--- src/rtl/logic_operand_stage.sv ---
// Operand-latch stage for the scalar logic unit: two-entry skid buffer with
// write-back forwarding applied on capture and to every held entry.
module logic_operand_stage #(
  parameter int WIDTH = 32,
  parameter int REGW  = 5
) (
  input  logic             clk,
  input  logic             resetn,
  input  logic             in_valid,
  output logic             in_ready,
  input  logic [WIDTH-1:0] in_opA,
  input  logic [WIDTH-1:0] in_opB,
  input  logic [REGW-1:0]  in_rsA,
  input  logic [REGW-1:0]  in_rsB,
  input  logic [1:0]       in_op,
  input  logic [REGW-1:0]  in_dst,
  input  logic             fwd_valid,
  input  logic [REGW-1:0]  fwd_reg,
  input  logic [WIDTH-1:0] fwd_data,
  input  logic             flush,
  output logic             out_valid,
  input  logic             out_ready,
  output logic [WIDTH-1:0] out_opA,
  output logic [WIDTH-1:0] out_opB,
  output logic [1:0]       out_op,
  output logic [REGW-1:0]  out_dst
);

  logic             main_valid, skid_valid;
  logic [WIDTH-1:0] main_opa, main_opb, skid_opa, skid_opb;
  logic [REGW-1:0]  main_rsa, main_rsb, skid_rsa, skid_rsb;
  logic [REGW-1:0]  main_dst, skid_dst;
  logic [1:0]       main_op, skid_op;

  logic             main_valid_nxt, skid_valid_nxt;
  logic [WIDTH-1:0] main_opa_nxt, main_opb_nxt, skid_opa_nxt, skid_opb_nxt;
  logic [REGW-1:0]  main_rsa_nxt, main_rsb_nxt, skid_rsa_nxt, skid_rsb_nxt;
  logic [REGW-1:0]  main_dst_nxt, skid_dst_nxt;
  logic [1:0]       main_op_nxt, skid_op_nxt;

  logic             fire, accept;
  logic [WIDTH-1:0] cap_opa, cap_opb;
  logic [WIDTH-1:0] main_opa_f, main_opb_f, skid_opa_f, skid_opb_f;

  // Register 0 means "no register" and must never pick up a forwarded value.
  function automatic logic fwd_hit(input logic [REGW-1:0] rs,
                                   input logic            fv,
                                   input logic [REGW-1:0] fr);
    return fv && (rs != '0) && (rs == fr);
  endfunction

  assign in_ready  = ~skid_valid;
  assign out_valid = main_valid;
  assign out_opA   = main_opa;
  assign out_opB   = main_opb;
  assign out_op    = main_op;
  assign out_dst   = main_dst;

  assign fire   = main_valid & out_ready;
  assign accept = in_valid & ~skid_valid;

  assign cap_opa    = fwd_hit(in_rsA,   fwd_valid, fwd_reg) ? fwd_data : in_opA;
  assign cap_opb    = fwd_hit(in_rsB,   fwd_valid, fwd_reg) ? fwd_data : in_opB;
  assign main_opa_f = fwd_hit(main_rsa, fwd_valid, fwd_reg) ? fwd_data : main_opa;
  assign main_opb_f = fwd_hit(main_rsb, fwd_valid, fwd_reg) ? fwd_data : main_opb;
  assign skid_opa_f = fwd_hit(skid_rsa, fwd_valid, fwd_reg) ? fwd_data : skid_opa;
  assign skid_opb_f = fwd_hit(skid_rsb, fwd_valid, fwd_reg) ? fwd_data : skid_opb;

  always_comb begin
    main_valid_nxt = main_valid;
    main_opa_nxt   = main_opa;
    main_opb_nxt   = main_opb;
    main_rsa_nxt   = main_rsa;
    main_rsb_nxt   = main_rsb;
    main_op_nxt    = main_op;
    main_dst_nxt   = main_dst;
    skid_valid_nxt = skid_valid;
    skid_opa_nxt   = skid_opa;
    skid_opb_nxt   = skid_opb;
    skid_rsa_nxt   = skid_rsa;
    skid_rsb_nxt   = skid_rsb;
    skid_op_nxt    = skid_op;
    skid_dst_nxt   = skid_dst;

    if (flush) begin
      main_valid_nxt = 1'b0;
      skid_valid_nxt = 1'b0;
    end else if (!main_valid || fire) begin
      // The departing main entry is not forwarded; only what remains is.
      if (skid_valid) begin
        main_valid_nxt = 1'b1;
        main_opa_nxt   = skid_opa_f;
        main_opb_nxt   = skid_opb_f;
        main_rsa_nxt   = skid_rsa;
        main_rsb_nxt   = skid_rsb;
        main_op_nxt    = skid_op;
        main_dst_nxt   = skid_dst;
        skid_valid_nxt = 1'b0;
      end else if (accept) begin
        main_valid_nxt = 1'b1;
        main_opa_nxt   = cap_opa;
        main_opb_nxt   = cap_opb;
        main_rsa_nxt   = in_rsA;
        main_rsb_nxt   = in_rsB;
        main_op_nxt    = in_op;
        main_dst_nxt   = in_dst;
      end else begin
        main_valid_nxt = 1'b0;
      end
    end else begin
      main_opa_nxt = main_opa_f;
      main_opb_nxt = main_opb_f;
      if (skid_valid) begin
        skid_opa_nxt = skid_opa_f;
        skid_opb_nxt = skid_opb_f;
      end else if (accept) begin
        skid_valid_nxt = 1'b1;
        skid_opa_nxt   = cap_opa;
        skid_opb_nxt   = cap_opb;
        skid_rsa_nxt   = in_rsA;
        skid_rsb_nxt   = in_rsB;
        skid_op_nxt    = in_op;
        skid_dst_nxt   = in_dst;
      end
    end
  end

  always_ff @(posedge clk or negedge resetn) begin
    if (!resetn) begin
      main_valid <= 1'b0;
      main_opa   <= '0;
      main_opb   <= '0;
      main_rsa   <= '0;
      main_rsb   <= '0;
      main_op    <= '0;
      main_dst   <= '0;
      skid_valid <= 1'b0;
      skid_opa   <= '0;
      skid_opb   <= '0;
      skid_rsa   <= '0;
      skid_rsb   <= '0;
      skid_op    <= '0;
      skid_dst   <= '0;
    end else begin
      main_valid <= main_valid_nxt;
      main_opa   <= main_opa_nxt;
      main_opb   <= main_opb_nxt;
      main_rsa   <= main_rsa_nxt;
      main_rsb   <= main_rsb_nxt;
      main_op    <= main_op_nxt;
      main_dst   <= main_dst_nxt;
      skid_valid <= skid_valid_nxt;
      skid_opa   <= skid_opa_nxt;
      skid_opb   <= skid_opb_nxt;
      skid_rsa   <= skid_rsa_nxt;
      skid_rsb   <= skid_rsb_nxt;
      skid_op    <= skid_op_nxt;
      skid_dst   <= skid_dst_nxt;
    end
  end

endmodule
--- config.mk ---
export PLATFORM = asap7
export DESIGN_NAME = logic_operand_stage
export DESIGN_NICKNAME = d
export VERILOG_FILES = /design/src/rtl/logic_operand_stage.sv
export SDC_FILE = /design/constraint.sdc
export NUM_CORES = 1
export LEC_CHECK = 0
export ABC_AREA = 1
export BUFFER_PORTS_ARGS = -buffer_cell BUFx2_ASAP7_75t_R
export CAP_MARGIN = 20
export CELL_PAD_IN_SITES_DETAIL_PLACEMENT = 1
export CELL_PAD_IN_SITES_GLOBAL_PLACEMENT = 2
export CORE_UTILIZATION = 44
export CORNER = WC
export DETAILED_ROUTE_END_ITERATION = 16
export PLACE_DENSITY = 0.86
export SYNTH_ARGS = -nofsm -noshare
export SYNTH_HDL_FRONTEND = slang
export SYNTH_SLANG_ARGS = --single-unit
--- constraint.sdc ---
# times in ps, capacitances in fF
create_clock -name clk -period 1060 [get_ports clk]
set_clock_uncertainty 5 [all_clocks]
set_input_delay 212 -clock clk [delete_from_list [all_inputs] [get_ports clk]]
set_output_delay 212 -clock clk [all_outputs]
set_load 1 [all_outputs]
==> flow_results.org <==
** Timing
- Hold Vio Cnt, Final :: 0
- In the finished design, the share of the clock period the worst path needs comes to about 74%.
- Setup repair after global routing left no endpoint under its margin.
- For the final routed database, the setup TNS stands at 0 ps.
- For the pin with the worst max-slew slack, the measured transition is between 200 and 300 ps.
- Final slew viol count :: 0
- Setup violations remaining at the end of the flow were counted as 0.
- Crit path time final :: between 700 and 800 ps
- In this run the tightest slew margin relative to its limit is around 11%.
- Static timing analysis puts the maximum clock frequency at between 1000 and 1500 MHz.
- Post-route setup slack :: between 200 and 300 ps

** Critical path
- Critical path fanouts, max :: between 60 and 70
- Minimum setup slack among reg-to-reg paths :: approximately 280 ps
- Required time of the critical path :: ~1100 ps
- Kind of end point of the critical path :: flop
- Cells on worst reg2reg path :: 6
- Worst setup SP type :: flop
- Setup Crit Path Kind :: reg -> reg
- STA puts the critical path data arrival time at between 800 and 900 ps.

** GRT
- The number of global-route vias before repair came to about 14000.
- Entering global routing, the biggest net connects 69 pins.
- First-pass GRT wire length :: approximately 8200 um
- Overall overflow remaining after global route :: 0
- All-layer global routing usage :: between 10% and 20%

** Routing
- Vias/cell :: between 7 and 8
- Overall via count from detail_route :: between 10000 and 15000
- The routed design uses around 2700 um of M3 wire.
- The count of nets left with antenna violations once routing finished came out at 0.
- Aggregate routed wire length :: about 5300 um
- In the routed design, unresolved DRC markers number 0.
- Wire segments on M4 add up to just under 400 um in the final route.
- After the first detailed-routing iteration, the DRC count stood at roughly 230.
- For this block, wires on M2 add up to 2090 um.
- DR WL/cell :: approximately 2.8 um
- Pre-Repair DR Iteration Count :: 4

** Finish
- Most frequent cells in the layout :: 333 x OAI21x1, 205 x AOI21x1, 204 x BUFx2, 164 x DFFASRHQNx1, 164 x TIEHIx1
- In the final layout, the share of cells above drive strength 1 is roughly 28%.
- # nets final :: approximately 1800
- The repair_antennas step left the layout with diodes totalling 0.
- With fillers left out, the area of the finished cells amounts to 232 um2.
- Measured on the finished design, the core utilization comes to 47.1%.
- Layout overhead on the synthesized area :: 6.34%
- The library cell used most frequently in the layout, excluding fill and tap cells, is OAI21x1.

** Clock network
- Post-CTS repair changed the size of 0 cells.
- The number of clock buffers added by TritonCTS is 17.
- Clock transition at the registers of the reported paths :: between 15 and 20 ps
- Clock latency on the worst-skew pair, taken at its later pin, is 119 ps.
- The number of setup buffers added after CTS is 0.
- Quantity of hold-fixing buffers added after cts :: 0
- For this design, the sink count on the clock tree is 164.
- Maximum clock insertion buffer count :: 2
- TritonCTS built the clock tree.
- H-tree level count :: 4
- Clock tree synthesis selected as its root buffer the cell BUFx8.

** Yosys
- Synthesis produced roughly 1500 cells.
- After synthesis the cells add up to 218 um2.
- Distinct cell type count after synthesis :: 38
- Fraction of the yosys area taken by sequential cells :: ~28%
- Count of state elements after synthesis :: ~160
- For this run, the number of Yosys warnings is 1.
- Mean post-synth cell area :: approximately 0.15 um2

** Die
- Chip Width :: 24.3 um
- Area of the die :: around 590 um2
- Core footprint :: ~490 um2
- Effective utilization at floorplan :: between 40 and 50%
- The floorplan has between 80 and 90 rows.
- Pin placement for this block handled approximately 200 I/O pins.
- From bottom edge to top edge, the die measures 24.3 um.

** Power
- Pwr Density :: about 2500 mW/mm2
- In this run the static leakage power is roughly 2.1 uW.
- IR Drop Worst-Case VDD :: ~1200 uV

** Placement
- Worst setup slack after placement :: roughly 260 ps
- Post-DP Area :: between 200 and 250 um2
- Count of input and output buffers :: approximately 200
- Post-detailed-placement half-perimeter wirelength :: between 3000 and 4000 um
- Global placement routability congestion :: 0.556

** Min path
- Number of instances on the worst hold path :: 1
- The min-delay analysis places its worst path in the category reg -> reg.

** Status
- Result of the run :: completed

** Run
- Max-cap violations :: 0
## layer usage
metal / vias up / global-route usage (%) / part of all wire, %
M1: 5180 / - / -
M2: 8591 / 26.4 / 39
M3: 750 / 22.9 / 50
M4: 147 / 2.75 / 7.4
M5: 0 / 3.12 / 2.9
M6: 0 / 0 / 0
M7: - / 0 / 0
## cells in the mapped netlist
cell type | n | area (um2)
NAND3x2 | 62 | 18.1
BUFx12f | 33 | 8.66
NOR3x2 | 1 | 0.292
OR3x1 | 1 | 0.0875
BUFx6f | 19 | 2.77
XOR2x2 | 10 | 1.60
NAND2x2 | 4 | 0.583
DFFASRHQNx1 | 164 | 62.2
AOI21x1 | 205 | 23.9
XNOR2x1 | 3 | 0.525
INVx2 | 7 | 0.408
INVx3 | 3 | 0.219
BUFx5 | 39 | 4.55
BUFx4f | 3 | 0.350
AOI22x1 | 1 | 0.146
INVx1 | 152 | 6.65
INVx4 | 1 | 0.0875
NOR2x1 | 60 | 5.25
NOR2x2 | 8 | 1.17
BUFx10 | 5 | 1.02
BUFx4 | 1 | 0.102
AND3x1 | 6 | 0.525
NAND2x1 | 18 | 1.57
XNOR2x2 | 8 | 1.28
BUFx12 | 3 | 0.700
AND2x2 | 68 | 5.95
BUFx8 | 5 | 0.875
BUFx2 | 30 | 2.19
OAI21x1 | 333 | 38.8
NAND3x1 | 73 | 11.7
AO21x1 | 34 | 2.97
OA211x2 | 14 | 1.63
TIEHIx1 | 1 | 0.0437
AND4x1 | 3 | 0.306
NOR3x1 | 32 | 5.13
OA21x2 | 33 | 3.37
XOR2x1 | 5 | 0.875
BUFx3 | 20 | 1.75
## logic make-up (layout without fill, tap and decap cells)
group	count (synthesis)	in the layout	share of synthesized area, %
AOI/OAI and AO/OA	620	620	32.5
and+or+nand+nor	336	336	23.2
buffers and inverters	321	423	13.9
DFF	164	164	28.5
xor gates and xnor gates	26	26	1.96
other	1	164	0.0200
## metrics by stage
step | hold WS [ps] | total power [uW] | instances
after floorplan | 74.0 | 384 | 1631
after global placement | 76.3 | 413 | 1865
after detailed placement | 77.3 | 417 | 1865
after CTS | 77.5 | 588 | 1897
after global routing | 79.2 | 607 | 1897
final | 76.5 | 584 | 1897
## sequential cells by signal (all words and copies together), names as in the netlist, 2 cells and up
name and cells:
skid_rsa 5, skid_op 2, skid_dst 5, out_op 2
skid_opb 32, out_opA 32, out_dst 5, skid_opa 32
main_rsb 5, out_opB 32, skid_rsb 5, main_rsa 5
## worst max-delay path: stages, from the launching register on
cell and delay [ps]:
DFFASRHQNx1 167, INVx6 139, OA21x2 90, AND2x2 125
BUFx5 116, OAI21x1 44, OAI21x1 19
## report_power, final
| part | leakage, uW | internal [uW] | switching [uW] |
|---|---|---|---|
| clock network | 0.152 | 105 | 65.9 |
| registers | 0.409 | 179 | 29.1 |
| logic | 1.51 | 80.8 | 123 |
| total | 2.07 | 365 | 218 |
## path summary, 6_finish.rpt
kind	from	end
min	skid_opa[24]$_DFFE_PN0P_	skid_opa[24]$_DFFE_PN0P_
max	skid_valid$_DFF_PN0_	skid_opb[13]$_DFFE_PN0P_
max reg2reg	skid_valid$_DFF_PN0_	skid_opb[13]$_DFFE_PN0P_
min reg2reg	skid_opa[24]$_DFFE_PN0P_	skid_opa[24]$_DFFE_PN0P_
min in group asynchronous	resetn	out_opA[27]$_DFFE_PN0P_
max in group asynchronous	resetn	out_opB[8]$_DFFE_PN0P_
## layout make-up
type / count / area [um2]
multi-input combinational: 982 / 126
tie: 164 / 7.17
sequential: 164 / 62.2
clock buffer: 23 / 6.47
timing repair buffer: 228 / 17.5
clock inverter: 9 / 0.773
inverter: 163 / 7.51
fill: 3137 / 260
tap: 164 / 4.78
Note: power is estimated with default switching activity, not from simulation.
